File: src/rtl/gauss_poly_ctrl.sv
// Sequencer that drives the Gaussian sampler and collects N = 2^LOGN range-checked
// coefficients into RAM. The final coefficient is chosen so that the coefficient sum is odd.
module gauss_poly_ctrl #(
  parameter  int LOGN     = 9,
  parameter  int LIM_BITS = 6,
  parameter  int COEF_W   = 8,
  localparam int VAL_BIT  = (LOGN == 9) ? 7 : 6
) (
  input  logic                clk,
  input  logic                rst_n,
  input  logic                start,
  input  logic                abort,
  output logic                busy,
  output logic                done,
  output logic                gauss_ena,
  input  logic                gauss_val_valid,
  input  logic [VAL_BIT-1:0]  gauss_val,
  output logic                coef_we,
  output logic [LOGN-1:0]     coef_addr,
  output logic [COEF_W-1:0]   coef_data,
  output logic [15:0]         rej_cnt
);

  typedef enum logic [1:0] {
    S_IDLE,
    S_RUN,
    S_FIN
  } state_t;

  localparam logic [LOGN-1:0] LAST_IDX = '1;
  localparam int              LIM      = 1 << (LIM_BITS - 1);

  state_t                     state, state_nx;
  logic   [LOGN-1:0]          idx;
  logic                       parity;
  logic                       take, drop, start_run, in_range;
  logic signed [VAL_BIT-1:0]  s;

  assign s        = gauss_val;
  assign in_range = (int'(s) >= -LIM) && (int'(s) < LIM);

  // NOTE: every signal written here gets a default first, so no path can infer a latch.
  always_comb begin
    state_nx  = state;
    take      = 1'b0;
    drop      = 1'b0;
    start_run = 1'b0;
    case (state)
      S_IDLE: begin
        if (start && !abort) begin
          state_nx  = S_RUN;
          start_run = 1'b1;
        end
      end
      S_RUN: begin
        // A sample that would leave the coefficient sum even is rejected at the last slot.
        if (gauss_val_valid) begin
          if (!in_range || (idx == LAST_IDX && parity == s[0])) drop = 1'b1;
          else                                                  take = 1'b1;
        end
        if (abort)                          state_nx = S_IDLE;
        else if (take && idx == LAST_IDX)   state_nx = S_FIN;
      end
      S_FIN:   state_nx = S_IDLE;
      default: state_nx = S_IDLE;
    endcase
  end

  // NOTE: sequential state uses non-blocking assignments so every flop samples pre-edge values.
  always_ff @(posedge clk or negedge rst_n) begin
    if (!rst_n) state <= S_IDLE;
    else        state <= state_nx;
  end

  always_ff @(posedge clk or negedge rst_n) begin
    if (!rst_n) begin
      busy      <= 1'b0;
      gauss_ena <= 1'b0;
      done      <= 1'b0;
      coef_we   <= 1'b0;
      coef_addr <= '0;
      coef_data <= '0;
      idx       <= '0;
      parity    <= 1'b0;
      rej_cnt   <= '0;
    end else begin
      // The sampler enable stays high for the whole run so its accumulation is never disturbed.
      busy      <= (state_nx == S_RUN);
      gauss_ena <= (state_nx == S_RUN);
      done      <= (state == S_FIN);
      coef_we   <= take;
      if (take) begin
        coef_addr <= idx;
        coef_data <= COEF_W'(s);
        parity    <= parity ^ s[0];
        if (idx != LAST_IDX) idx <= idx + LOGN'(1);
      end
      if (drop && rej_cnt != 16'hFFFF) rej_cnt <= rej_cnt + 16'd1;
      if (start_run) begin
        idx     <= '0;
        parity  <= 1'b0;
        rej_cnt <= '0;
      end
    end
  end

endmodule

File: config.mk
export PLATFORM = ihp-sg13g2
export DESIGN_NAME = gauss_poly_ctrl
export DESIGN_NICKNAME = d
export VERILOG_FILES = /design/src/rtl/gauss_poly_ctrl.sv
export SDC_FILE = /design/constraint.sdc
export NUM_CORES = 1
export LEC_CHECK = 0
export ABC_CLOCK_PERIOD_IN_PS = 1750
export BUFFER_PORTS_ARGS = -buffer_cell sg13g2_buf_4
export CAP_MARGIN = 25
export CORE_ASPECT_RATIO = 1.1
export CORE_UTILIZATION = 45
export CTS_BUF_LIST = sg13g2_buf_4
export DETAILED_ROUTE_END_ITERATION = 8
export PLACE_DENSITY = 0.69
export SYNTH_ARGS = -nofsm -noshare
export SYNTH_HDL_FRONTEND = slang
export SYNTH_SLANG_ARGS = --single-unit
File: constraint.sdc
create_clock -name clk -period 1.75 [get_ports clk]
set_input_delay 0.35 -clock clk [delete_from_list [all_inputs] [get_ports clk]]
set_output_delay 0.35 -clock clk [all_outputs]
set_load 0.1 [all_outputs]
# Yosys cells after proc, flatten, opt, wreduce, memory -nomap -nowiden
# Cells that the tools add are included.
[word_totals] ff_bits=47 out_inout_bits=37 wordCells=54 input_bits=12
[op_classes] order_cmp=2 add_sub_neg=2 reduce_logical=13 n_mux=20 eq_ne=7 bitwise_logic=1
[op_table] cell="16-bit two-way mux" count=2
[op_table] cell="9-bit two-way mux" count=3
[op_table] cell="16-bit by 1-bit adder with 16-bit output (second input constant)" count=1
[op_table] cell="16-bit != test (second input constant)" count=1
[op_table] cell="1-bit two-way mux" count=11
[op_table] cell="9-bit by 1-bit adder with 9-bit output (second input constant)" count=1
[op_table] cell="9-bit == test (second input constant)" count=1
[op_table] cell="9-bit != test (second input constant)" count=1
[op_table] cell="7-bit by 6-bit greater-or-equal comparator with 1-bit output (second input constant)" count=1
[op_table] cell="7-bit less-than comparator (second input constant)" count=1
[op_table] cell="2-bit two-way mux" count=3
[op_table] cell="2-bit nonzero test" count=3
[op_table] cell="1-bit logical AND" count=5
[op_table] cell="2-bit by 1-bit == test with 1-bit output (second input constant)" count=2
[op_table] cell="2-bit case mux with 2 select lines" count=1
[op_table] cell="2-bit == test (second input constant)" count=1
[op_table] cell="1-bit zero test" count=2
[op_table] cell="2-bit zero test" count=1
[op_table] cell="2-bit AND reduction" count=1
[op_table] cell="1-bit == test" count=1
[op_table] cell="1-bit logical OR" count=1
[op_table] cell="1-bit XOR" count=1

# Longest topological paths before layout
# Gate-level depths: netlist of run 1.
[depth] word_depth=12 ltp_mapped=7 ltp_nobuf=5

# Worst setup path before layout of run 1
# OpenSTA, ideal clock, no wires.
[synth_path] kind="register to register" from="reg rej_cnt[0]" to="reg rej_cnt[15]" setup_time_ns=0.127 path_buffers=0 stages_incl_launch_ff=6 t_arrival_ns=1.373 required_time_ns=1.623 path_slack_ns=0.251 period_less_slack_ns=1.499 cell_sequence="dfrbpq_1 -> nand4_1 -> nor2_1 -> nand4_1 -> or4_1 -> a21oi_1"
[synth_between] elab_chain_cells=3 word_cells_on_any_way=6 classes_between="add/sub: 1; eq/ne: 1; mux: 2; reduce/logical: 2"
[synth_lines] element="start, declared" line_no="21" text="output logic [15:0] rej_cnt"
[synth_lines] element="start signal, assigned" line_no="98" text="if (drop && rej_cnt != 16'hFFFF) rej_cnt <= rej_cnt + 16'd1;"
[synth_lines] element="16-bit by 1-bit adder with 16-bit output / 16-bit != test (equally long branches)" line_no="98"
[synth_lines] element="16-bit two-way mux / 1-bit logical AND (equally long branches)" line_no="98"
[synth_lines] element="16-bit two-way mux / 2-bit nonzero test (equally long branches)"
# Parallel ways exist; a longest one is shown, timed or not. The select of a mux whose other input is x is not followed.
# A chain may end at the register's enable or synchronous reset.

# Worst setup path after layout of run 1
[layout_path] from="reg rej_cnt[0]" to="reg rej_cnt[14]"
# Same word-level chain as after synthesis.

==> results of run 1 <==
==> state kept, by name (all words and copies together) (netlist names) <==
name	flops
done	1
coef_addr	9
state	1
rej_cnt	16
coef_data	7
coef_we	1
parity	1
gauss_ena	1
idx	9
==> power by group through the flow <==
stage | clock, mW | combinational [mW] | sequential [mW]
CTS | 0.428 | 0.582 | 1.60
detailed placement | 0 | 0.579 | 1.62
global route | 0.467 | 0.600 | 1.60
global placement | 0 | 0.575 | 1.61
floorplan | 0 | 0.137 | 1.88
finish | 0.414 | 0.577 | 1.60
==> kinds of logic after synthesis <==
| family | Yosys count |
|---|---|
| AND/OR/NAND/NOR | 94 |
| buffers and inverters | 23 |
| XOR/XNOR | 9 |
| flip-flops | 46 |
| multiplexers | 22 |
| AO/OA/AOI/OAI | 19 |
==> layer usage <==
layer / routed length [um] / vias up
Metal1: - / 936
Metal2: 3990 / 780
Metal3: 3050 / 30
Metal4: 135 / 0
Metal5: 0 / -
==> worst paths after layout <==
check / to / cells past startpoint
min in group asynchronous: rej_cnt[12] / 1
worst min-delay path: state[1] / 2
worst max-delay path: rej_cnt[14] / 5
max in group asynchronous: coef_addr[1] / 3
worst min register to register: rej_cnt[7] / 2
worst max register to register: rej_cnt[14] / 5
==> worst max-delay path, delay by kind of cell (launching register included) <==
kind	cells	cell delay, ps
compound gates	1	110
simple gates	4	960
flops	1	250
==> metrics by stage <==
stage	hold WS, ps	area, um2	std cells	util (%)
6_report	276	4960	281	55.9
5_1_grt	257	4960	281	55.9
4_1_cts	270	4960	281	55.9
3_5_place_dp	302	4820	270	54.3
3_3_place_gp	298	4820	270	54.3
2_1_floorplan	281	4070	213	-
==> placed cells by master, fill, tap and decap left out, types with 4 or more instances in the layout <==
master	Yosys	routed
nand3_1	9	9
xnor2_1	6	6
and4_1	5	5
nand3b_1	6	6
buf_2	2	6
nor4_1	6	6
dfrbpq_1	46	46
a221oi_1	5	5
nor3_1	8	8
inv_1	11	13
and2_1	6	6
nand4_1	13	13
o21ai_1	7	7
buf_1	9	15
or2_1	4	4
buf_4	0	57
nor2_1	19	19
a21oi_1	7	7
nand2_1	5	5
nor2b_1	5	5
mux2_1	21	21
==> layout make-up <==
type	instances	area [um2]	share of cell area (%)
Sequential cell	46	2250	45.4
Inverter	11	59.9	1.21
Timing Repair Buffer	69	860	17.3
Clock inverter	2	10.9	0.219
Multi-Input combinational cell	144	1650	33.2
Clock buffer	9	131	2.63
==> results.cfg, run 1 <==
[grt]
grt_max_degree = 9
grt_pass1_wl_um = 11500
busiest_layer = Metal2
metal4_usage_pct = 0
use_metal2_pct = 17.0
antenna_found_initial = 0
overflow = 0
grt.total_usage_pct = 6.20
grt_pass1_vias = 1752
grtUsagemetal3_pct = 8.89

[pwr]
comb_power_share_pct = 22.3
p_sw_uw = 680
p_int_mw = 1.91
switching_share_pct = 26.3
fin_total_pwr_mw = 2.59
clkPwrFrac_pct = 16.0
ir_worst_vdd_mv = 3.27
power.share.sequential_pct = 61.7
power_density_nw_per_um2 = 522
static-leakage-power_nw = 276

[critical_path]
worst-setup-path-type = flip-flop to flip-flop
critPathArrivalTime_ps = 1550
max_stage_delay_ps = 280
reg2reg_setup_slack_ps = 300
critPathCaptureType = flip-flop
cp_max_fo = 6
worst-endpoint-required_ps = 1840
setup.worst_path.start = rej_cnt[0]
cp_slowest_cell = nand4_1
r2r-start = rej_cnt[0]
crit_chain = nand4_1 -> nor2_1 -> nand4_1 -> nor4_1 -> a221oi_1
start_kind = flip-flop
cp_common_cell = nand4_1

[synth]
syn_area_per_cell_um2 = 19.1
syn_area_um2 = 4070
yosys-top-cells-area = dfrbpq_1 55%, mux2_1 9.4%, nand4_1 3.5%
syn_nets = 225
yosys.area.top_type = dfrbpq_1
synth-xor-area-share_pct = 3.21
ys_ff_latch = 46
yosysMostFrequentCell = dfrbpq_1
synth_comb_area_leader = simple AND/OR/NAND/NOR gates
synth-main-ff-cell = dfrbpq_1
ys_seq_area_share_pct = 55.4
ys_warn_count = 1
synthSimpleGateAreaFrac_pct = 22.5
synth-compound-area-share_pct = 4.91
muxShareOfSynthArea_pct = 9.86
synth_cell_types = 28
synth_commonest_cells = 46 x dfrbpq_1, 21 x mux2_1, 19 x nor2_1
synth.top_cell.area_share_pct = 55.4
netlist_instances = 213

[sta]
finalCritPeriodShare_pct = 83.0
rsz0062_at_grt = no
drv_fanout = 0
fin_setup_tns_ps = 0
slew_viol_final = 0
relSlewSlack_pct = 86.7
layout_min_cycle_time_ps = 1450
setup_viol = 0
tightest_slew_ps = 333
timing.clock.skew_ps = 5.92
hold_viol = 0
max_freq_mhz = 689
timing.final.ws_setup_ps = 298

[cells_and_area]
fillCellCount = 477
antennaDiodeCount = 0
drive_gt1_share_pct = 23.1
syn_to_final_growth_pct = 22.0
nets = 293

[routing]
drtIter0Drc = 134
wl_per_cell_um = 25.5
vias = 1746
viasPerCell = 6.21
finalWirelength_um = 7170
drcViolationCount = 0
drtAntennaViolNets = 0
first_pass_iters = 4

[die]
die_h_um = 135
die_x_um = 126
initial_core_util_pct = 45.8
num_rows = 26
tap_cells = 0
io_pins = 49
dieArea_um2 = 16900
core_area_um2 = 8870

[clocking]
ctsResizeCount = 0
cts_setup_buffers = 0
cts_buffers = 9
cts_tree = done
cts_max_level = 3
clock_path_buffers = 2
root_buffer = buf_4
clk_pin_slew_worst_paths_ps = 50
hold_buffers = 0
clock_sinks = 46
clock_latency_ps = 230

[placement]
port_buffers = 48
place_hpwl_um = 5670
gp_congestion = 0.475
dp_worst_setup_slack_ps = 267

[run_status]
status = finished clean

[hold_path]
hp-start = abort
worstHoldPathType = input pin to flip-flop

[flow_run]
drv_cap = 0
No activity file was read; power rests on OpenSTA's default activity.
==> inputs of run 2 (changes only) <==
--- a/config.mk
+++ b/config.mk
@@ -5,7 +5,7 @@
 export SDC_FILE = /design/constraint.sdc
 export NUM_CORES = 1
 export LEC_CHECK = 0
-export ABC_CLOCK_PERIOD_IN_PS = 1750
+export ABC_CLOCK_PERIOD_IN_PS = 1500
 export BUFFER_PORTS_ARGS = -buffer_cell sg13g2_buf_4
 export CAP_MARGIN = 25
 export CORE_ASPECT_RATIO = 1.1
==> constraint.sdc (replaced) <==
create_clock -name clk -period 1.5 [get_ports clk]
set_input_delay 0.3 -clock clk [delete_from_list [all_inputs] [get_ports clk]]
set_output_delay 0.3 -clock clk [all_outputs]
set_load 0.1 [all_outputs]
==> results.cfg, run 2 (synthesized netlist as in run 1, its figures left out) <==
[sta]
relSlewSlack_pct = 89.6
rsz0062_at_grt = no
max_freq_mhz = 718
fin_setup_tns_ps = 0
setup_viol = 0
hold_viol = 0
timing.clock.skew_ps = 4.37
slew_viol_final = 0
layout_min_cycle_time_ps = 1390
finalCritPeriodShare_pct = 92.8
tightest_slew_ps = 261
drv_fanout = 0

[placement]
gp_congestion = 0.476
place_hpwl_um = 5930
port_buffers = 48

[hold_path]
hp-start = abort
holdPathStages = 2
hold_end = state[1]
worstHoldPathType = input pin to flip-flop

[clocking]
clock_sinks = 46
cts_max_level = 3
clock_latency_ps = 230
root_buffer = buf_4
clk_pin_slew_worst_paths_ps = 50
cts_buffers = 9
clock_path_buffers = 2
cts_tree = done

[grt]
grt_pass1_vias = 1844
antenna_found_initial = 0
grt_max_degree = 9
grt_pass1_wl_um = 12000
overflow = 0
grt.total_usage_pct = 6.43

[critical_path]
r2r-start = idx[5]
start_kind = flip-flop
critPathCaptureType = flip-flop
worst-endpoint-required_ps = 1620
r2r_end = rej_cnt[2]
worst-setup-path-type = flip-flop to flip-flop
reg2reg_setup_slack_ps = 110
cp_max_fo = 6
critPathArrivalTime_ps = 1510
rr_worst_depth = 6

[die]
die_h_um = 135
io_pins = 49
initial_core_util_pct = 45.8
num_rows = 26
tap_cells = 0
dieArea_um2 = 16900
die_x_um = 126
core_area_um2 = 8870

[pwr]
power_density_nw_per_um2 = 601
static-leakage-power_nw = 269
ir_worst_vdd_mv = 6.88

[cells_and_area]
final_cell_mix = 57 x buf_4, 46 x dfrbpq_1, 29 x buf_1
reg.largest.list = rej_cnt: 16 flops, coef_addr: 9 flops, idx: 9 flops
largest_register = rej_cnt
final_common_cell = buf_4
drive_gt1_share_pct = 21.2
nets = 304
post-route-util_pct = 56.8
syn_to_final_growth_pct = 23.8
fillCellCount = 492
largest_reg_flops = 16
antennaDiodeCount = 0

[routing]
finalWirelength_um = 7430
drcViolationCount = 0
viasPerCell = 6.11
wl_per_cell_um = 25.4
drtIter0Drc = 100
first_pass_iters = 4
drtAntennaViolNets = 0
vias = 1785

[flow_run]
drv_cap = 0

[run_status]
status = finished clean
==> run 2: per-stage QoR <==
stage / area (um2) / cells / setup slack [ps] / total power [mW] / hold WS [ps]
after floorplan: 4070 / 213 / 0.506 / 2.35 / 281
after global placement: 4890 / 281 / 109 / 2.56 / 299
after detailed placement: 4890 / 281 / 63.3 / 2.57 / 297
after CTS: 5030 / 292 / 97.1 / 3.05 / 210
after global routing: 5030 / 292 / 2.61 / 3.13 / 202
final: 5030 / 292 / 108 / 3.03 / 223
==> run 2: how the worst max path moves through the flow <==
stage,startpoint,to,slack [ps],cells past startpoint
6_report,idx[5],rej_cnt[2],110,6
5_1_grt,idx[5],rej_cnt[2],3,6
4_1_cts,idx[5],rej_cnt[2],100,6
3_5_place_dp,gauss_val[0],rej_cnt[2],60,7
3_3_place_gp,gauss_val[0],rej_cnt[2],110,7
2_1_floorplan,rej_cnt[0],rej_cnt[15],0.5,5
==> run 2: cell type report <==
class	count	area, um2	share of cell area [%]
Timing Repair Buffer	80	934	18.6
Inverter	11	59.9	1.19
Clock buffer	9	131	2.59
Clock inverter	2	10.9	0.216
Multi-Input combinational cell	144	1650	32.7
Sequential cell	46	2250	44.8
==> run 2: power breakdown <==
part | total, mW | switching (mW) | internal, mW
Combinational | 0.687 | 0.487 | 0.200
Sequential | 1.86 | 0.0529 | 1.80
Clock | 0.483 | 0.258 | 0.224
Total | 3.03 | 0.798 | 2.23
==> run 2: timing repair <==
item                                    4_1_cts  5_1_grt
endpoints found under the setup margin        0        1
setup buffers                                 0        0
hold buffers                                  0        0
gates resized for setup                       0        0
==> run 2: critical path, stage by stage, from the launching register on <==
cell and delay (ps):
dfrbpq_1 230, and4_1 220, nand4_1 130, buf_1 140, a221oi_1 260, nand3_1 160, mux2_1 150
==> run 2: per-layer routing <==
metal	share of wire, %	global-route usage [%]	wire (um)
Metal2	55	17.4	4100
Metal3	42	9.29	3150
Metal4	2.3	0.115	169
Metal5	0.17	0	13
==> inputs of run 3 (changes only) <==
--- a/config.mk
+++ b/config.mk
@@ -5,7 +5,7 @@
 export SDC_FILE = /design/constraint.sdc
 export NUM_CORES = 1
 export LEC_CHECK = 0
-export ABC_CLOCK_PERIOD_IN_PS = 1500
+export ABC_CLOCK_PERIOD_IN_PS = 1330
 export BUFFER_PORTS_ARGS = -buffer_cell sg13g2_buf_4
 export CAP_MARGIN = 25
 export CORE_ASPECT_RATIO = 1.1
==> constraint.sdc (replaced) <==
create_clock -name clk -period 1.33 [get_ports clk]
set_input_delay 0.266 -clock clk [delete_from_list [all_inputs] [get_ports clk]]
set_output_delay 0.266 -clock clk [all_outputs]
set_load 0.1 [all_outputs]
==> results.cfg, run 3 (synthesized netlist as in run 1, its figures left out) <==
[clocking]
cts_buffers = 9
clock_path_buffers = 2
root_buffer = buf_4
cts_max_level = 3
clock_sinks = 46
hold_buffers = 0
clk_pin_slew_worst_paths_ps = 50
clock_latency_ps = 230
cts_tree = done

[sta]
drv_fanout = 0
slew_viol_final = 0
hold_viol = 0
tightest_slew_ps = 225
finalCritPeriodShare_pct = 95.9
timing.clock.skew_ps = 11.7
max_freq_mhz = 784
setup_viol = 0
relSlewSlack_pct = 91.0
layout_min_cycle_time_ps = 1280

[critical_path]
cp_slowest_cell = and4_2
setup.worst_path.start = idx[6]
cp_num_buf_inv = 2
cp_max_fo = 3
cp_num_cells = 7
start_kind = flip-flop
r2r_end = rej_cnt[6]
r2r-start = idx[6]
rr_worst_depth = 7
cp-endpoint = rej_cnt[6]
critPathCaptureType = flip-flop
reg2reg_setup_slack_ps = 50
worst-setup-path-type = flip-flop to flip-flop
crit_family = simple AND/OR/NAND/NOR gates
critPathArrivalTime_ps = 1390
max_stage_delay_ps = 200
crit_chain = and4_2 -> nand4_1 -> buf_1 -> a221oi_1 -> buf_2 -> nand3_1 -> mux2_1
worst-endpoint-required_ps = 1440

[routing]
wl_per_cell_um = 23.3
drtAntennaViolNets = 0
viasPerCell = 5.83
vias = 1800
finalWirelength_um = 7190
drtIter0Drc = 78
first_pass_iters = 4
drcViolationCount = 0

[pwr]
fin_total_pwr_mw = 3.46
power_density_nw_per_um2 = 661
comb_power_share_pct = 22.6
clkPwrFrac_pct = 16.8
static-leakage-power_nw = 262
switching_share_pct = 26.5
p_int_mw = 2.54
ir_worst_vdd_mv = 9.88
power.share.sequential_pct = 60.5
p_sw_uw = 919

[flow_run]
drv_cap = 0

[placement]
place_hpwl_um = 5680
post_dp_cell_area_um2 = 5040
port_buffers = 48
gp_congestion = 0.478

[cells_and_area]
nets = 316
reg.largest.list = rej_cnt: 16 flops, coef_addr: 9 flops, idx: 9 flops
syn_to_final_growth_pct = 28.8
final_common_cell = buf_4
fillCellCount = 468
largest_reg_flops = 16
final_cell_mix = 59 x buf_4, 32 x dfrbpq_1, 30 x buf_1
antennaDiodeCount = 0
drive_gt1_share_pct = 29.4
largest_register = rej_cnt
final_area_um2 = 5240

[die]
die_h_um = 135
io_pins = 49
num_rows = 26
die_x_um = 126
tap_cells = 0
initial_core_util_pct = 45.8
core_area_um2 = 8870
dieArea_um2 = 16900

[run_status]
status = finished clean

[grt]
grt_max_degree = 9
grt_pass1_vias = 1847
grt.total_usage_pct = 6.11
overflow = 0
grt_pass1_wl_um = 11300
antenna_found_initial = 0

[hold_path]
worstHoldPathType = input pin to flip-flop
holdPathStages = 2
[run 3: cell types whose count changed in the layout (fill, tap and decap cells not counted), sizes merged]
| cell | delta |
|---|---|
| buf | +12 |
| inv | +5 |
[run 3: how the worst min path moves through the flow]
| stage | slack (ps) | startpoint | to |
|---|---|---|---|
| floorplan | 280 | idx[8] | idx[8] |
| detailed placement | 290 | rej_cnt[7] | rej_cnt[7] |
| global route | 160 | abort | state[1] |
| global placement | 300 | rej_cnt[7] | rej_cnt[7] |
| CTS | 170 | abort | state[1] |
| finish | 180 | abort | state[1] |
[run 3: layer usage]
layer | vias to the layer above | global-route usage [%] | wire (um)
Metal3 | 30 | 9.57 | 3140
Metal1 | 988 | - | -
Metal4 | 0 | 0 | 142
Metal5 | - | 0 | 0
Metal2 | 782 | 15.7 | 3910
[run 3: final cells by class]
class	instances	area (um2)	area share [%]
Sequential cell	46	2280	43.5
Multi-Input combinational cell	144	1660	31.8
Inverter	11	59.9	1.14
Clock buffer	9	131	2.49
Clock inverter	7	38.1	0.727
Timing Repair Buffer	92	1070	20.4
[run 3: what timing repair did]
item	CTS	global route
setup buffers	0	2
endpoints found under the setup margin	0	14
resized for setup	0	6
[run 3: through the flow]
step | setup TNS, ps | setup WS [ps] | util [%] | instances | hold slack [ps]
2_1_floorplan | -50.7 | -23.8 | - | 213 | 281
3_3_place_gp | -2.83 | -2.83 | 56.8 | 291 | 301
3_5_place_dp | -132 | -37.6 | 56.8 | 291 | 290
4_1_cts | 0 | 16.3 | 58.7 | 307 | 174
5_1_grt | -1.10 | -1.10 | 59.1 | 309 | 164
6_report | 0 | 54.9 | 59.1 | 309 | 179
[run 3: worst register-to-register path, delay by kind of cell, from the launching register on]
| kind | cells | stage delay, ps |
|---|---|---|
| multiplexers | 1 | 140 |
| AO/OA/AOI/OAI | 1 | 140 |
| flip-flops | 1 | 190 |
| buffers and inverters | 2 | 240 |
| AND/OR/NAND/NOR | 3 | 450 |
[run 3: power groups by stage]
stage | registers, mW | logic [mW] | clock network [mW]
after floorplan | 2.48 | 0.180 | 0
after global placement | 2.12 | 0.785 | 0
after detailed placement | 2.12 | 0.788 | 0
after CTS | 2.10 | 0.792 | 0.594
after global routing | 2.10 | 0.821 | 0.651
final | 2.10 | 0.784 | 0.583
